### src/rtl/alu_issue_seq_pkg.sv
// Shared ALU control codes, MIPS opcode/funct values and sequencer state encoding.
package alu_issue_seq_pkg;

   localparam logic [3:0] ALU_AND  = 4'b0000;
   localparam logic [3:0] ALU_OR   = 4'b0001;
   localparam logic [3:0] ALU_ADDU = 4'b0010;
   localparam logic [3:0] ALU_XOR  = 4'b0011;
   localparam logic [3:0] ALU_NOT  = 4'b0100;
   localparam logic [3:0] ALU_SLT  = 4'b0101;
   localparam logic [3:0] ALU_SUBU = 4'b0110;
   localparam logic [3:0] ALU_ADD  = 4'b1010;
   localparam logic [3:0] ALU_NOR  = 4'b1100;
   localparam logic [3:0] ALU_SLL  = 4'b1101;
   localparam logic [3:0] ALU_SUB  = 4'b1110;
   localparam logic [3:0] ALU_SLTU = 4'b1111;

   localparam logic [5:0] OP_RTYPE = 6'h00;
   localparam logic [5:0] OP_ADDI  = 6'h08;
   localparam logic [5:0] OP_ADDIU = 6'h09;
   localparam logic [5:0] OP_SLTI  = 6'h0A;
   localparam logic [5:0] OP_SLTIU = 6'h0B;
   localparam logic [5:0] OP_ANDI  = 6'h0C;
   localparam logic [5:0] OP_ORI   = 6'h0D;
   localparam logic [5:0] OP_XORI  = 6'h0E;

   localparam logic [5:0] FN_SLL  = 6'h00;
   localparam logic [5:0] FN_ADD  = 6'h20;
   localparam logic [5:0] FN_ADDU = 6'h21;
   localparam logic [5:0] FN_SUB  = 6'h22;
   localparam logic [5:0] FN_SUBU = 6'h23;
   localparam logic [5:0] FN_AND  = 6'h24;
   localparam logic [5:0] FN_OR   = 6'h25;
   localparam logic [5:0] FN_XOR  = 6'h26;
   localparam logic [5:0] FN_NOR  = 6'h27;
   localparam logic [5:0] FN_SLT  = 6'h2A;
   localparam logic [5:0] FN_SLTU = 6'h2B;

   typedef enum logic [1:0] {
      ST_IDLE = 2'd0,
      ST_EXEC = 2'd1,
      ST_RESP = 2'd2
   } state_t;

endpackage

### src/rtl/alu_issue_seq_op_decode.sv
// Combinational decode: opcode/funct -> ALU control, operands, legality and flag-mask bits.
module alu_op_decode
   import alu_issue_seq_pkg::*;
#(
   parameter int DATA_W = 32,
   parameter int IMM_W  = 16
) (
   input  logic [5:0]        opcode_i,
   input  logic [5:0]        funct_i,
   input  logic [4:0]        shamt_i,
   input  logic [IMM_W-1:0]  imm_i,
   input  logic [DATA_W-1:0] rs_i,
   input  logic [DATA_W-1:0] rt_i,
   output logic [3:0]        cntl_o,
   output logic [DATA_W-1:0] a_o,
   output logic [DATA_W-1:0] b_o,
   output logic              illegal_o,
   output logic              c_en_o,
   output logic              v_en_o,
   output logic              ovf_en_o
);

   logic [DATA_W-1:0] simm;
   logic [DATA_W-1:0] zimm;

   assign simm = {{(DATA_W-IMM_W){imm_i[IMM_W-1]}}, imm_i};
   assign zimm = {{(DATA_W-IMM_W){1'b0}}, imm_i};

   always_comb begin
      cntl_o    = ALU_AND;
      a_o       = rs_i;
      b_o       = rt_i;
      illegal_o = 1'b0;
      case (opcode_i)
         OP_RTYPE: begin
            case (funct_i)
               FN_ADD:  cntl_o = ALU_ADD;
               FN_ADDU: cntl_o = ALU_ADDU;
               FN_SUB:  cntl_o = ALU_SUB;
               FN_SUBU: cntl_o = ALU_SUBU;
               FN_AND:  cntl_o = ALU_AND;
               FN_OR:   cntl_o = ALU_OR;
               FN_XOR:  cntl_o = ALU_XOR;
               FN_NOR:  cntl_o = ALU_NOR;
               FN_SLT:  cntl_o = ALU_SLT;
               FN_SLTU: cntl_o = ALU_SLTU;
               FN_SLL: begin
                  // The ALU only shifts by one, so any other shamt is unsupported.
                  cntl_o    = ALU_SLL;
                  a_o       = rt_i;
                  b_o       = '0;
                  illegal_o = (shamt_i != 5'd1);
               end
               default: illegal_o = 1'b1;
            endcase
         end
         OP_ADDI:  begin cntl_o = ALU_ADD;  b_o = simm; end
         OP_ADDIU: begin cntl_o = ALU_ADDU; b_o = simm; end
         OP_SLTI:  begin cntl_o = ALU_SLT;  b_o = simm; end
         OP_SLTIU: begin cntl_o = ALU_SLTU; b_o = simm; end
         OP_ANDI:  begin cntl_o = ALU_AND;  b_o = zimm; end
         OP_ORI:   begin cntl_o = ALU_OR;   b_o = zimm; end
         OP_XORI:  begin cntl_o = ALU_XOR;  b_o = zimm; end
         default:  illegal_o = 1'b1;
      endcase
   end

   assign v_en_o   = (cntl_o == ALU_ADDU) || (cntl_o == ALU_SUBU) ||
                     (cntl_o == ALU_ADD)  || (cntl_o == ALU_SUB);
   assign c_en_o   = v_en_o || (cntl_o == ALU_SLL);
   assign ovf_en_o = (cntl_o == ALU_ADD) || (cntl_o == ALU_SUB);

endmodule

### src/rtl/alu_issue_seq.sv
// Issue sequencer for the combinational ALU: IDLE -> EXEC -> RESP, result 2 cycles after a legal accept, 1 after an illegal one.
// in_ready only in IDLE; the response is held stable until res_ready, so at most one op is in flight.
module alu_issue_seq
   import alu_issue_seq_pkg::*;
#(
   parameter int DATA_W = 32,
   parameter int IMM_W  = 16
) (
   input  logic              clk,
   input  logic              reset_n,
   input  logic              in_valid,
   output logic              in_ready,
   input  logic [5:0]        in_opcode,
   input  logic [5:0]        in_funct,
   input  logic [4:0]        in_shamt,
   input  logic [DATA_W-1:0] in_rs,
   input  logic [DATA_W-1:0] in_rt,
   input  logic [IMM_W-1:0]  in_imm,
   output logic [DATA_W-1:0] alu_a,
   output logic [DATA_W-1:0] alu_b,
   output logic [3:0]        alu_cntl,
   input  logic [DATA_W-1:0] alu_out,
   input  logic              alu_c,
   input  logic              alu_n,
   input  logic              alu_z,
   input  logic              alu_v,
   output logic              res_valid,
   input  logic              res_ready,
   output logic [DATA_W-1:0] res_data,
   output logic              res_c,
   output logic              res_n,
   output logic              res_z,
   output logic              res_v,
   output logic              res_err,
   output logic              ovf_sticky,
   input  logic              clr_sticky
);

   logic [3:0]        dec_cntl;
   logic [DATA_W-1:0] dec_a;
   logic [DATA_W-1:0] dec_b;
   logic              dec_illegal, dec_c_en, dec_v_en, dec_ovf_en;

   alu_op_decode #(.DATA_W(DATA_W), .IMM_W(IMM_W)) u_dec (
      .opcode_i  (in_opcode),
      .funct_i   (in_funct),
      .shamt_i   (in_shamt),
      .imm_i     (in_imm),
      .rs_i      (in_rs),
      .rt_i      (in_rt),
      .cntl_o    (dec_cntl),
      .a_o       (dec_a),
      .b_o       (dec_b),
      .illegal_o (dec_illegal),
      .c_en_o    (dec_c_en),
      .v_en_o    (dec_v_en),
      .ovf_en_o  (dec_ovf_en)
   );

   state_t            state_q;
   logic              in_ready_q, res_valid_q, res_err_q, ovf_sticky_q;
   logic [DATA_W-1:0] alu_a_q, alu_b_q, res_data_q;
   logic [3:0]        alu_cntl_q;
   logic              res_c_q, res_n_q, res_z_q, res_v_q;
   logic              c_en_q, v_en_q, ovf_en_q;

   always_ff @(posedge clk or negedge reset_n) begin
      if (!reset_n) begin
         state_q      <= ST_IDLE;
         in_ready_q   <= 1'b0;
         alu_a_q      <= '0;
         alu_b_q      <= '0;
         alu_cntl_q   <= ALU_AND;
         res_valid_q  <= 1'b0;
         res_data_q   <= '0;
         res_c_q      <= 1'b0;
         res_n_q      <= 1'b0;
         res_z_q      <= 1'b0;
         res_v_q      <= 1'b0;
         res_err_q    <= 1'b0;
         ovf_sticky_q <= 1'b0;
         c_en_q       <= 1'b0;
         v_en_q       <= 1'b0;
         ovf_en_q     <= 1'b0;
      end else begin
         if (clr_sticky) ovf_sticky_q <= 1'b0;
         case (state_q)
            ST_IDLE: begin
               in_ready_q <= 1'b1;
               if (in_valid && in_ready_q) begin
                  in_ready_q <= 1'b0;
                  if (dec_illegal) begin
                     // ALU ports keep their previous values on an illegal op.
                     res_valid_q <= 1'b1;
                     res_err_q   <= 1'b1;
                     res_data_q  <= '0;
                     res_c_q     <= 1'b0;
                     res_n_q     <= 1'b0;
                     res_z_q     <= 1'b0;
                     res_v_q     <= 1'b0;
                     state_q     <= ST_RESP;
                  end else begin
                     alu_a_q    <= dec_a;
                     alu_b_q    <= dec_b;
                     alu_cntl_q <= dec_cntl;
                     c_en_q     <= dec_c_en;
                     v_en_q     <= dec_v_en;
                     ovf_en_q   <= dec_ovf_en;
                     state_q    <= ST_EXEC;
                  end
               end
            end
            ST_EXEC: begin
               res_valid_q <= 1'b1;
               res_err_q   <= 1'b0;
               res_data_q  <= alu_out;
               res_n_q     <= alu_n;
               res_z_q     <= alu_z;
               // Ternaries keep an undriven ALU carry/overflow out of the response.
               res_c_q     <= c_en_q ? alu_c : 1'b0;
               res_v_q     <= v_en_q ? alu_v : 1'b0;
               if (ovf_en_q && alu_v) ovf_sticky_q <= 1'b1;
               state_q     <= ST_RESP;
            end
            ST_RESP: begin
               if (res_ready) begin
                  res_valid_q <= 1'b0;
                  in_ready_q  <= 1'b1;
                  state_q     <= ST_IDLE;
               end
            end
            default: begin
               in_ready_q  <= 1'b0;
               res_valid_q <= 1'b0;
               state_q     <= ST_IDLE;
            end
         endcase
      end
   end

   assign in_ready   = in_ready_q;
   assign alu_a      = alu_a_q;
   assign alu_b      = alu_b_q;
   assign alu_cntl   = alu_cntl_q;
   assign res_valid  = res_valid_q;
   assign res_data   = res_data_q;
   assign res_c      = res_c_q;
   assign res_n      = res_n_q;
   assign res_z      = res_z_q;
   assign res_v      = res_v_q;
   assign res_err    = res_err_q;
   assign ovf_sticky = ovf_sticky_q;

endmodule

### config.mk
export PLATFORM = ihp-sg13g2
export DESIGN_NAME = alu_issue_seq
export DESIGN_NICKNAME = d
export VERILOG_FILES = /design/src/rtl/alu_issue_seq_pkg.sv /design/src/rtl/alu_issue_seq_op_decode.sv /design/src/rtl/alu_issue_seq.sv
export SDC_FILE = /design/constraint.sdc
export NUM_CORES = 1
export LEC_CHECK = 0
export BUFFER_PORTS_ARGS = -buffer_cell sg13g2_buf_2
export CAP_MARGIN = 10
export CORE_MARGIN = 22
export CORE_UTILIZATION = 25
export CTS_BUF_LIST = sg13g2_buf_16
export CTS_CLUSTER_SIZE = 4
export DETAILED_ROUTE_END_ITERATION = 8
export RECOVER_POWER = 100
export SETUP_SLACK_MARGIN = 0.1
export SLEW_MARGIN = 20
export SYNTH_ARGS = -nofsm -noshare
export SYNTH_HDL_FRONTEND = slang
export SYNTH_SLANG_ARGS = --single-unit
### constraint.sdc
create_clock -name clk -period 1.2 [get_ports clk]
set_input_delay 0.12 -clock clk [delete_from_list [all_inputs] [get_ports clk]]
set_output_delay 0.12 -clock clk [all_outputs]
set_load 0.005 [all_outputs]
# Word-level counts from Yosys, hierarchy flattened
# Cells that the tools add are included.
dict set report word_totals {
  regBits 113
  inputBits 138
  out_inout_bits 108
  wordCells 100
}
dict set report classes {
  eq_ne 28
  n_mux 34
  bitwise_logic 2
  n_reduce_logical 20
}
# op n
set ops {}
lappend ops {{$mux W32} 5}
lappend ops {{$pmux W32 S3} 1}
lappend ops {{$pmux W32 S2} 1}
lappend ops {{$eq A6 B6 Y1 const B} 10}
lappend ops {{$eq A6 B4 Y1 const B} 7}
lappend ops {{$pmux W4 S10} 1}
lappend ops {{$pmux W4 S7} 1}
lappend ops {{$pmux W1 S2} 7}
lappend ops {{$eq A4 B4 Y1 const B} 3}
lappend ops {{$logic_not A6 Y1} 2}
lappend ops {{$mux W1} 12}
lappend ops {{$reduce_or A10 Y1} 1}
lappend ops {{$reduce_and A3 Y1} 3}
lappend ops {{$reduce_or A7 Y1} 1}
lappend ops {{$mux W2} 3}
lappend ops {{$ne A2 B2 Y1 const B} 3}
lappend ops {{$pmux W1 S3} 2}
lappend ops {{$pmux W2 S3} 1}
lappend ops {{$logic_or A1 B1 Y1} 5}
lappend ops {{$ne A5 B1 Y1 const B} 1}
lappend ops {{$eq A4 B2 Y1 const B} 1}
lappend ops {{$eq A4 B3 Y1 const B} 1}
lappend ops {{$reduce_and A2 Y1} 2}
lappend ops {{$reduce_or A4 Y1} 1}
lappend ops {{other kinds (7)} 9}

# Depth between registers and ports, before layout
# Gate-level depths: netlist (run 1).
dict set report depth {
  ltp_word 8
  ltp_mapped 11
}

# Cells and area by module
# From an unflattened synthesis (run 1), not the netlist that was laid out.
dict set report unflattened {
  cells_unflattened 449
  area_unflattened_um2 10085.5
}
# mod instances cells_each area_each_um2 seq_area_each_um2
set modules_own_cells {}
lappend modules_own_cells {alu_issue_seq 1 294 8280.9 5535.7}
lappend modules_own_cells {alu_op_decode 1 155 1804.6 0.0}

# Least setup slack after synthesis (run 1)
# OpenSTA, ideal clock, no wires.
dict set report synth_path {
  kind {input to register}
  from {in in_funct[0]}
  to {reg v_en_q}
  setup_ps 122
  arrival_time_ps 1164
  setup_slack_ps -87
  path_stages 9
  n_path_buf 4
  cell_sequence {buf_2 nor4_2 and4_1 buf_8 a21oi_1 o21ai_1 buf_8 buf_8 mux2_1}
}
dict set report synth_via {
  elab_chain_len 7
  elab_cells_between_ends 25
}
# element line_no
set synth_rtl {}
lappend synth_rtl {{start, declared} alu_issue_seq.sv:14} ;# input logic [5:0] in_funct,
lappend synth_rtl {{$eq A6 B6 Y1 / $logic_not A6 Y1 (equally long branches)} alu_issue_seq_op_decode.sv:36} ;# case (funct_i)
lappend synth_rtl {{$pmux W4 S10} alu_issue_seq_op_decode.sv:36}
lappend synth_rtl {{$pmux W4 S7} alu_issue_seq_op_decode.sv:34} ;# case (opcode_i)
lappend synth_rtl {{$eq A4 B2 Y1 / $eq A4 B3 Y1 (equally long branches)} alu_issue_seq_op_decode.sv:68} ;# assign v_en_o = (cntl_o == ALU_ADDU) || (cntl_o == ALU_SUBU) ||
lappend synth_rtl {{$logic_or A1 B1 Y1 (2 in a row)} alu_issue_seq_op_decode.sv:68}
lappend synth_rtl {{$logic_or A1 B1 Y1} alu_issue_seq_op_decode.sv:69} ;# (cntl_o == ALU_ADD) || (cntl_o == ALU_SUB);
lappend synth_rtl {{end signal, assigned} alu_issue_seq.sv:107} ;# v_en_q <= dec_v_en;
lappend synth_rtl {{end, declared} alu_issue_seq.sv:65} ;# logic c_en_q, v_en_q, ovf_en_q;
# Parallel ways exist; a longest one is shown, timed or not.
# A chain may end at the register's enable or synchronous reset.

# Worst setup path in the final report (run 1)
dict set report layout_path {
  from {reg in_ready_q, in the netlist in_ready}
  to {reg ovf_en_q}
}
dict set report layout_via {
  elab_chain_len 2
}
# element line_no
set layout_rtl {}
lappend layout_rtl {{start, declared} alu_issue_seq.sv:61} ;# logic in_ready_q, res_valid_q, res_err_q, ovf_sticky_q;
lappend layout_rtl {{start signal, assigned} alu_issue_seq.sv:70} ;# in_ready_q <= 1'b0;
lappend layout_rtl {{start signal, assigned} alu_issue_seq.sv:89} ;# in_ready_q <= 1'b1;
lappend layout_rtl {{start signal, assigned} alu_issue_seq.sv:91} ;# in_ready_q <= 1'b0;
lappend layout_rtl {{$logic_and A1 B1 Y1} alu_issue_seq.sv:90} ;# if (in_valid && in_ready_q) begin
lappend layout_rtl {{$reduce_and A3 Y1 (no source line)} -}
lappend layout_rtl {{end signal, assigned} alu_issue_seq.sv:108} ;# ovf_en_q <= dec_ovf_en;
lappend layout_rtl {{end, declared} alu_issue_seq.sv:65}
# Every way passes these cells.

==> qor.txt, run 1 <==
num rows: 52
Post-Synthesis Cells: 520
io pins: 246
max_slew headroom: 0.884
Critical Path AT: 1.26 ns
Routability Congestion: 0.532
number of CTS-inserted buffers: 49
synthesized area per cell: 19.3 sq um
worst slew pin tran: 0.290 ns
crit end category: flop
P&R area growth vs syn: 54.1%
critical setup path kind: reg -> reg
final hold slack: 0.0176 ns
PnR Total Power: 0.0177 W
failing checks: fanout limit
vias in the first global route: 5,454
Setup Skew: 0.00550 ns
IO buf count: 245
fmax: 900 MHz
CTS tree: done
synth unique cells: 34
Final Setup Violations: 0
routed len/inst: 31.7 um
via count: 5,174
Pleak: 1620 nW
H-tree depth: 5
TNS Setup: 0 ns
fin worst setup slack: 0.0895 ns
1st-pass router iterations: 4
Req. time, crit path: 1.35 ns
commonest non-fill, non-tap cell in the layout: buf_1
Post-route DRC: 0
yosys warns: 1
Clock transition at path regs: 0.02 ns
area share of the largest cell type after synthesis: 0.551
ANT cells: 0
area leader, netlist: dfrbpq_1
worst vdd ir: 11,900 uV
GRT Resource Usage Total: 0.0655
Hold Vio Cnt, Final: 0
max-slew violations: 0
die width: 245 um
Sink Count: 113
max-fanout violation count: 1
initial core utilization: 0.256
gr ovfl total: 0
RSZ-0062 raised after global routing: true
CTS root buf: buf_16
Iter 0 DRT Violations: 253
Die Area: 59,800 sq um
Placement Setup Slack: -0.161 ns
sequential area share after synthesis: 0.551
Synth Register Bits: 113
Tcrit/Tclk final: 0.925
fraction of layout cells with a size suffix above 1: 0.261
Core Footprint: 39,300 sq um
Via density: 5.51
DRT antenna net count: 0
Clock Tree Buf Depth: 3
largest net degree at the start of global routing: 17
CP Launch Type: flop
TAP cells: 0
Post-Syn Nets: 658
detailed placement HPWL: 24,000 um
most frequent cells in the layout: buf_1, buf_2, dfrbpq_1
ranking of synthesized cells by area: dfrbpq_1, mux2_1, o21ai_1
DIE HEIGHT: 245 um
first-pass GRT wire length: 42,700 um
Period minus WS final: 1.11 ns
R2R setup slack: 0.09 ns
status: finished, violations left
Total Wirelength: 29,800 um
worst-path maximum fanout: 7
Max Cap Viol: 0
worst min-delay path class: in -> reg
initial antenna violation count: 0
post-synthesis cell area: 10,100 sq um
post-layout net count: 1,064
pwr/cell area: 1140 nW/um^2
Worst-Skew Late Latency: 0.28 ns
[stage by stage]
stage | utilization | instances | instance area, sq um
2_1_floorplan | - | 520 | 10100
3_3_place_gp | 0.326 | 836 | 12800
3_5_place_dp | 0.326 | 836 | 12800
4_1_cts | 0.399 | 934 | 15700
5_1_grt | 0.394 | 939 | 15500
6_report | 0.394 | 939 | 15500
[critical path, cell delays in order (launching register included)]
cell and delay (ns):
dfrbpq_2 0.18, nand2_2 0.05, or3_1 0.15, a21oi_1 0.08, o21ai_1 0.08, buf_8 0.11
or4_1 0.23, o21ai_1 0.10
[what timing repair did]
action,CTS,global route
endpoints found under the setup margin,49,88
hold endpoints to repair,32,0
setup buffers,2,5
pin swaps,4,16
resized for setup,4,20
hold buffers,32,0
[flip-flops by register name, summed over array words and instances, names as in the netlist, 2 cells and up]
name	cells
alu_b	32
state_q	2
alu_a	32
alu_cntl	4
res_data	32
[final timing paths]
kind / cells after the start / startpoint / to
max reg2reg: 7 / in_ready / ovf_en_q
min: 3 / alu_out[17] / res_data[17]
max: 7 / in_ready / ovf_en_q
min in group asynchronous: 2 / reset_n / alu_a[1]
min reg2reg: 2 / alu_b[16] / alu_b[16]
max in group asynchronous: 3 / reset_n / alu_b[10]
[Yosys cell counts]
cell / number
dfrbpq_1: 113
o21ai_1: 81
mux2_1: 67
nand2_1: 67
inv_1: 45
a21oi_1: 22
a22oi_1: 20
buf_1: 13
buf_8: 13
nand2_2: 10
buf_2: 7
nand3_1: 7
nor2_1: 7
and2_1: 6
nor2b_1: 6
buf_16: 5
nand2b_1: 3
nor3_1: 3
xnor2_1: 3
a21oi_2: 2
a221oi_1: 2
and3_1: 2
buf_4: 2
nand4_1: 2
nor4_2: 2
or4_1: 2
a21o_1: 1
and4_1: 1
inv_2: 1
nor2_2: 1
nor4_1: 1
or2_1: 1
or3_1: 1
xor2_1: 1
[final cells by class]
class | instances | area [sq um]
clock buffer | 49 | 2220
clock inverter | 15 | 81.6
fill | 2476 | 23800
inverter | 46 | 252
multi-input combinational | 321 | 3550
sequential | 113 | 5540
timing repair buffer | 395 | 3850
[per-layer routing]
layer | vias to the layer above | wire (um) | GRT usage
Metal1 | 2688 | - | -
Metal2 | 2404 | 16800 | 0.171
Metal3 | 82 | 12300 | 0.0979
Metal4 | 0 | 714 | 0.00140
Metal5 | - | 0 | 0
[kinds of logic after synthesis]
group	count (synthesis)	share of synthesized area
compound gates	128	0.122
buf+inv	86	0.0967
simple gates	122	0.104
mux	67	0.121
xor+xnor	4	0.00577
flops	113	0.551
[power breakdown]
| part | internal (W) | switching [W] |
|---|---|---|
| Clock | 0.00594 | 0.00191 |
| Sequential | 0.00691 | 0.000430 |
| Combinational | 0.00132 | 0.00123 |
Note: power is estimated with default switching activity, not from simulation.
==> inputs of run 2 (changes only) <==
--- a/config.mk
+++ b/config.mk
@@ -9,7 +9,6 @@
 export CAP_MARGIN = 10
 export CORE_MARGIN = 22
 export CORE_UTILIZATION = 25
-export CTS_BUF_LIST = sg13g2_buf_16
 export CTS_CLUSTER_SIZE = 4
 export DETAILED_ROUTE_END_ITERATION = 8
 export RECOVER_POWER = 100
==> qor.txt, run 2 (synthesis results as in run 1) <==
num rows: 52 (unchanged)
CP max stage delay: 0.23 ns (about the same)
post-place instance area: 12,800 sq um (unchanged)
Via density: 5.57 (was 5.51)
cells along the critical path: nand2_2, or3_1, a21oi_1, o21ai_1, buf_8, or4_1, o21ai_1 (unchanged)
CP Launch Type: flop (unchanged)
IO buf count: 245 (unchanged)
TAP cells: 0 (unchanged)
worst-path maximum fanout: 7 (unchanged)
CTS tree: done (unchanged)
worst slew pin tran: 0.280 ns (was 0.290 ns)
via count: 5,445 (was 5,174)
pwr/cell area: 1010 nW/um^2 (was 1140 nW/um^2)
Clock transition at path regs: 0.03 ns (was 0.02 ns)
Clock Tree Buf Depth: 3 (unchanged)
reg2reg path depth: 7 (unchanged)
Sequential Area: 5540 sq um (unchanged)
hold path startpoint: in_imm[4] (was alu_out[17])
worst min-delay path class: in -> reg (unchanged)
DRT antenna net count: 0 (unchanged)
io pins: 246 (unchanged)
worst r2r dst: ovf_en_q (unchanged)
die width: 245 um (unchanged)
crit end category: flop (unchanged)
Total Wirelength: 30,600 um (was 29,800 um)
Pleak: 1620 nW (about the same)
Crit Reg-Reg Startpoint: in_ready (unchanged)
GRT Resource Usage Total: 0.0678 (was 0.0655)
most frequent cells in the layout: buf_1, buf_2, dfrbpq_1 (unchanged)
1st-pass router iterations: 4 (unchanged)
Max stage delay cell, worst path: or4_1 (unchanged)
gr ovfl total: 0 (unchanged)
critical setup path kind: reg -> reg (unchanged)
initial core utilization: 0.256 (unchanged)
CP most frequent cell: o21ai_1 (unchanged)
Cells on Worst Hold Path: 3 (unchanged)
fillers: 2,462 (was 2,476)
worst hold path endpoint: alu_b[4] (was res_data[17])
fraction of layout cells with a size suffix above 1: 0.247 (was 0.261)
Worst-Skew Late Latency: 0.36 ns (was 0.28 ns)
Tcrit/Tclk final: 0.925 (about the same)
Sink Count: 113 (unchanged)
routed len/inst: 31.3 um (was 31.7 um)
Req. time, crit path: 1.43 ns (was 1.35 ns)
Period minus WS final: 1.11 ns (about the same)
first-pass GRT wire length: 44,500 um (was 42,700 um)
fmax: 901 MHz (was 900 MHz)
failing checks: fanout limit (unchanged)
Die Area: 59,800 sq um (unchanged)
Core Footprint: 39,300 sq um (unchanged)
number of CTS-inserted buffers: 49 (unchanged)
worst vdd ir: 16,300 uV (was 11,900 uV)
Placement Setup Slack: -0.161 ns (unchanged)
DIE HEIGHT: 245 um (unchanged)
vias in the first global route: 5,695 (was 5,454)
Post-route DRC: 0 (unchanged)
ANT cells: 0 (unchanged)
commonest non-fill, non-tap cell in the layout: buf_1 (unchanged)
max_slew headroom: 0.888 (was 0.884)
CTS root buf: buf_8 (was buf_16)
fin worst setup slack: 0.0902 ns (was 0.0895 ns)
detailed placement HPWL: 24,000 um (unchanged)
Critical Path AT: 1.34 ns (was 1.26 ns)
Iter 0 DRT Violations: 294 (was 253)
Routability Congestion: 0.532 (unchanged)
P&R area growth vs syn: 52.5% (was 54.1%)
max-fanout violation count: 1 (unchanged)
Hold Vio Cnt, Final: 0 (unchanged)
R2R setup slack: 0.09 ns (about the same)
Finished Cell Area: 15,300 sq um (was 15,500 sq um)
max-slew violations: 0 (unchanged)
H-tree depth: 5 (unchanged)
area of the multi-input gates: 3550 sq um (about the same)
RSZ-0062 raised after global routing: true (unchanged)
Max Cap Viol: 0 (unchanged)
initial antenna violation count: 0 (unchanged)
Final Setup Violations: 0 (unchanged)
status: finished, violations left (unchanged)
largest net degree at the start of global routing: 17 (unchanged)
Setup Skew: 0.00464 ns (was 0.00550 ns)
post-layout net count: 1,102 (was 1,064)
==> run 2: worst max path at each step <==
stage,startpoint,end,cells after the start
floorplan,in_opcode[0],alu_a[10],9
global placement,in_opcode[4],alu_b[8],9
detailed placement,in_funct[1],alu_a[19],7
CTS,in_ready,ovf_en_q,7
global route,in_ready,ovf_en_q,7
finish,in_ready,ovf_en_q,7
==> run 2: per-layer routing <==
metal | share of wire | track usage | wire (um) | vias to the layer above
Metal1 | - | - | - | 2761
Metal2 | 0.55 | 0.179 | 17000 | 2524
Metal4 | 0.038 | 0.00140 | 1170 | 0
Metal5 | 0 | 0 | 0 | -
Metal3 | 0.41 | 0.0995 | 12500 | 160
==> run 2: where the power goes <==
group          internal (W)  total, W  switching [W]
registers           0.00690   0.00734       0.000439
logic               0.00133   0.00256        0.00124
clock network       0.00398   0.00556        0.00158
total                0.0122    0.0155        0.00326
==> run 2: final cells by class <==
| cell class | instances | area share |
|---|---|---|
| inverter | 46 | 0.0164 |
| sequential | 113 | 0.361 |
| multi-input combinational | 321 | 0.231 |
| clock inverter | 15 | 0.00532 |
| timing repair buffer | 433 | 0.288 |
| clock buffer | 49 | 0.0981 |
==> run 2: repair_timing <==
action,4_1_cts,5_1_grt
pin swaps,4,12
resized for setup,4,13
setup endpoints to repair,49,79
hold buffers,74,0
endpoints found under the hold margin,65,0
setup buffers,2,1
==> run 2: metrics by stage <==
stage / util / cells / total power (W) / TNS [ns] / hold WS [ns]
2_1_floorplan: - / 520 / 0.00843 / -4.95 / 0.201
3_3_place_gp: 0.326 / 836 / 0.0101 / -10.58 / 0.264
3_5_place_dp: 0.326 / 836 / 0.0101 / -12.40 / 0.264
4_1_cts: 0.398 / 976 / 0.0159 / 0 / 0.0000437
5_1_grt: 0.390 / 977 / 0.0162 / 0 / 0.00795
6_report: 0.390 / 977 / 0.0155 / 0 / 0.0103
==> run 2: worst max-delay path, delay by kind of cell (launching register included) <==
kind | cells | cell delay (ns)
flip-flops | 1 | 0.18
AO/OA/AOI/OAI | 3 | 0.26
AND/OR/NAND/NOR | 3 | 0.43
buffers and inverters | 1 | 0.11
==> inputs of run 3 (changes only) <==
--- a/config.mk
+++ b/config.mk
@@ -5,14 +5,15 @@
 export SDC_FILE = /design/constraint.sdc
 export NUM_CORES = 1
 export LEC_CHECK = 0
-export BUFFER_PORTS_ARGS = -buffer_cell sg13g2_buf_2
 export CAP_MARGIN = 10
 export CORE_MARGIN = 22
 export CORE_UTILIZATION = 25
 export CTS_CLUSTER_SIZE = 4
 export DETAILED_ROUTE_END_ITERATION = 8
+export DONT_BUFFER_PORTS = 1
 export RECOVER_POWER = 100
 export SETUP_SLACK_MARGIN = 0.1
+export SKIP_LAST_GASP = 1
 export SLEW_MARGIN = 20
 export SYNTH_ARGS = -nofsm -noshare
 export SYNTH_HDL_FRONTEND = slang
==> constraint.sdc (replaced) <==
create_clock -name clk -period 1.26 [get_ports clk]
set_input_delay 0.126 -clock clk [delete_from_list [all_inputs] [get_ports clk]]
set_output_delay 0.126 -clock clk [all_outputs]
set_load 0.005 [all_outputs]
==> qor.txt, run 3 (synthesis results as in run 1) <==
status: finished, violations left (unchanged)
failing checks: fanout limit (unchanged)
P&R area growth vs syn: 42.4% (was 52.5%)
TAP cells: 0 (unchanged)
Sink Count: 113 (unchanged)
worst min-delay path class: in -> reg (unchanged)
fillers: 2,378 (was 2,462)
Iter 0 DRT Violations: 337 (was 294)
PnR Total Power: 0.0143 W (was 0.0155 W)
Top Family by Delay on Critical Path: buffers and inverters (was simple AND/OR/NAND/NOR gates)
commonest non-fill, non-tap cell in the layout: dlygate4sd3_1 (was buf_1)
Total Wirelength: 30,700 um (was 30,600 um)
reg2reg path depth: 10 (was 7)
Routability Congestion: 0.533 (was 0.532)
R2R setup slack: 0.12 ns (was 0.09 ns)
Period minus WS final: 1.15 ns
worst vdd ir: 8780 uV (was 16,300 uV)
Clock Tree Buf Depth: 3 (unchanged)
largest net degree at the start of global routing: 114 (was 17)
DRT antenna net count: 0 (unchanged)
crit end category: flop (unchanged)
GRT Resource Usage Total: 0.0642 (was 0.0678)
cells along the critical path: nor2_1, dlygate4sd3_1, nand2b_1, dlygate4sd3_1, a21oi_1, nor2b_1, o21ai_1 (was nand2_2, or3_1, a21oi_1, o21ai_1, buf_8, or4_1, o21ai_1)
detailed placement HPWL: 20,900 um (was 24,000 um)
fmax: 872 MHz
num rows: 52 (unchanged)
Worst-Skew Late Latency: 0.38 ns (was 0.36 ns)
sw frac: 0.209 (was 0.210)
routed len/inst: 40.1 um (was 31.3 um)
Max stage delay cell, worst path: dlygate4sd3_1 (was or4_1)
Max Cap Viol: 0 (unchanged)
hold path startpoint: in_opcode[2] (was in_imm[4])
gr ovfl total: 0 (unchanged)
Die Area: 59,800 sq um (unchanged)
CP Launch Type: input pin (was flop)
post-layout net count: 881 (was 1,102)
TNS Setup: 0 ns (unchanged)
max_slew headroom: 0.662 (was 0.888)
first-pass GRT wire length: 41,100 um (was 44,500 um)
Critical Path AT: 1.41 ns (was 1.34 ns)
via count: 4,876 (was 5,445)
max-fanout violation count: 5 (was 1)
Net Switching: 0.00300 W (was 0.00326 W)
die width: 245 um (unchanged)
internal power: 0.0113 W (was 0.0122 W)
CTS root buf: buf_8 (unchanged)
Crit Reg-Reg Startpoint: in_ready (unchanged)
Via density: 6.38 (was 5.57)
pwr/cell area: 1000 nW/um^2 (was 1010 nW/um^2)
io pins: 246 (unchanged)
initial antenna violation count: 2 (was 0)
Final Setup Violations: 0 (unchanged)
Clock transition at path regs: 0.02 ns (was 0.03 ns)
worst-path maximum fanout: 2 (was 7)
Placement Setup Slack: -0.0708 ns (was -0.161 ns)
1st-pass router iterations: 5 (was 4)
CTS tree: done (unchanged)
DIE HEIGHT: 245 um (unchanged)
worst hold path endpoint: alu_cntl[1] (was alu_b[4])
CP most frequent cell: dlygate4sd3_1 (was o21ai_1)
most frequent cells in the layout: dlygate4sd3_1, dfrbpq_1, o21ai_1 (was buf_1, buf_2, dfrbpq_1)
Hold Vio Cnt, Final: 0 (unchanged)
Core Footprint: 39,300 sq um (unchanged)
fin worst setup slack: 0.113 ns (was 0.0902 ns)
CP max stage delay: 0.40 ns (was 0.23 ns)
Setup Skew: 0.0314 ns (was 0.00464 ns)
clock share of power: 0.373 (was 0.360)
Req. time, crit path: 1.52 ns (was 1.43 ns)
Finished Cell Area: 14,300 sq um (was 15,300 sq um)
WP buf/inv: 2 (was 1)
vias in the first global route: 4,760 (was 5,695)
post-place instance area: 10,300 sq um (was 12,800 sq um)
fraction of layout cells with a size suffix above 1: 0.159 (was 0.247)
worst slew pin tran: 0.847 ns (was 0.280 ns)
worst r2r dst: c_en_q (was ovf_en_q)
RSZ-0062 raised after global routing: true (unchanged)
IO buf count: 0 (was 245)
H-tree depth: 5 (unchanged)
Tcrit/Tclk final: 0.910
critical setup path kind: in -> reg (was reg -> reg)
Cells on Worst Hold Path: 3 (unchanged)
max-slew violations: 0 (unchanged)
Pleak: 1710 nW (was 1620 nW)
number of CTS-inserted buffers: 49 (unchanged)
Post-route DRC: 0 (unchanged)
Comb power frac: 0.114 (was 0.166)
initial core utilization: 0.256 (unchanged)
Sequential Power Share: 0.513 (was 0.475)
run 3: changes by cell type in the layout (fill, tap and decap cells not counted), moves of 3 or more:
cell,delta
buf_8,+7
antennanp,+8
buf_16,+3
buf_1,-154
buf_2,-136
dlygate4sd3_1,+59
run 3: worst min-delay path: cells and delay by family:
| family | cells | cell delay [ns] |
|---|---|---|
| xor gates and xnor gates | 1 | 0.05 |
| AOI/OAI and AO/OA | 2 | 0.23 |
run 3: stage by stage:
stage,utilization,hold WS (ns),cells
detailed placement,0.262,0.214,549
global placement,0.262,0.208,549
floorplan,-,0.207,520
CTS,0.352,-0.108,733
finish,0.364,0.0593,764
global route,0.364,0.0129,762
run 3: timing repair:
item	CTS	global route
hold buffers	117	17
endpoints found under the hold margin	166	21
pin swaps	4	8
resized for setup	1	16
setup endpoints to repair	1	95
setup buffers	3	6
run 3: worst max-delay path by stage:
stage / startpoint / end / slack (ns) / depth (start not counted)
detailed placement: in_opcode[3] / alu_a[25] / -0.07 / 6
global route: in_ready / alu_a[31] / -0.02 / 9
global placement: in_opcode[3] / alu_a[25] / -0.04 / 6
finish: in_opcode[4] / ovf_en_q / 0.11 / 7
CTS: in_ready / ovf_en_q / 0.09 / 7
floorplan: in_opcode[0] / alu_a[10] / -0.01 / 9
run 3: cell type report:
type	count	area, sq um	share of cell area
inverter	46	252	0.0176
sequential	113	5540	0.387
clock buffer	49	1500	0.105
antenna	8	43.5	0.00304
multi-input combinational	321	3570	0.249
timing repair buffer	212	3330	0.233
clock inverter	15	81.6	0.00570
run 3: metal layers:
layer   up-vias  part of all wire  GRT usage  wire length [um]
Metal3      194              0.39     0.0892             11900
Metal2     2351              0.55      0.171             16900
Metal1     2331                 -          -                 -
Metal5        -                 0          0                 0
Metal4        0             0.060    0.00686              1840
run 3: power by group through the flow:
stage          sequential, W  clock, W  combinational [W]
3_5_place_dp         0.00741         0            0.00118
3_3_place_gp         0.00740         0            0.00114
5_1_grt              0.00750   0.00565            0.00180
4_1_cts              0.00739   0.00538            0.00146
6_report             0.00735   0.00535            0.00164
2_1_floorplan        0.00699         0            0.00105
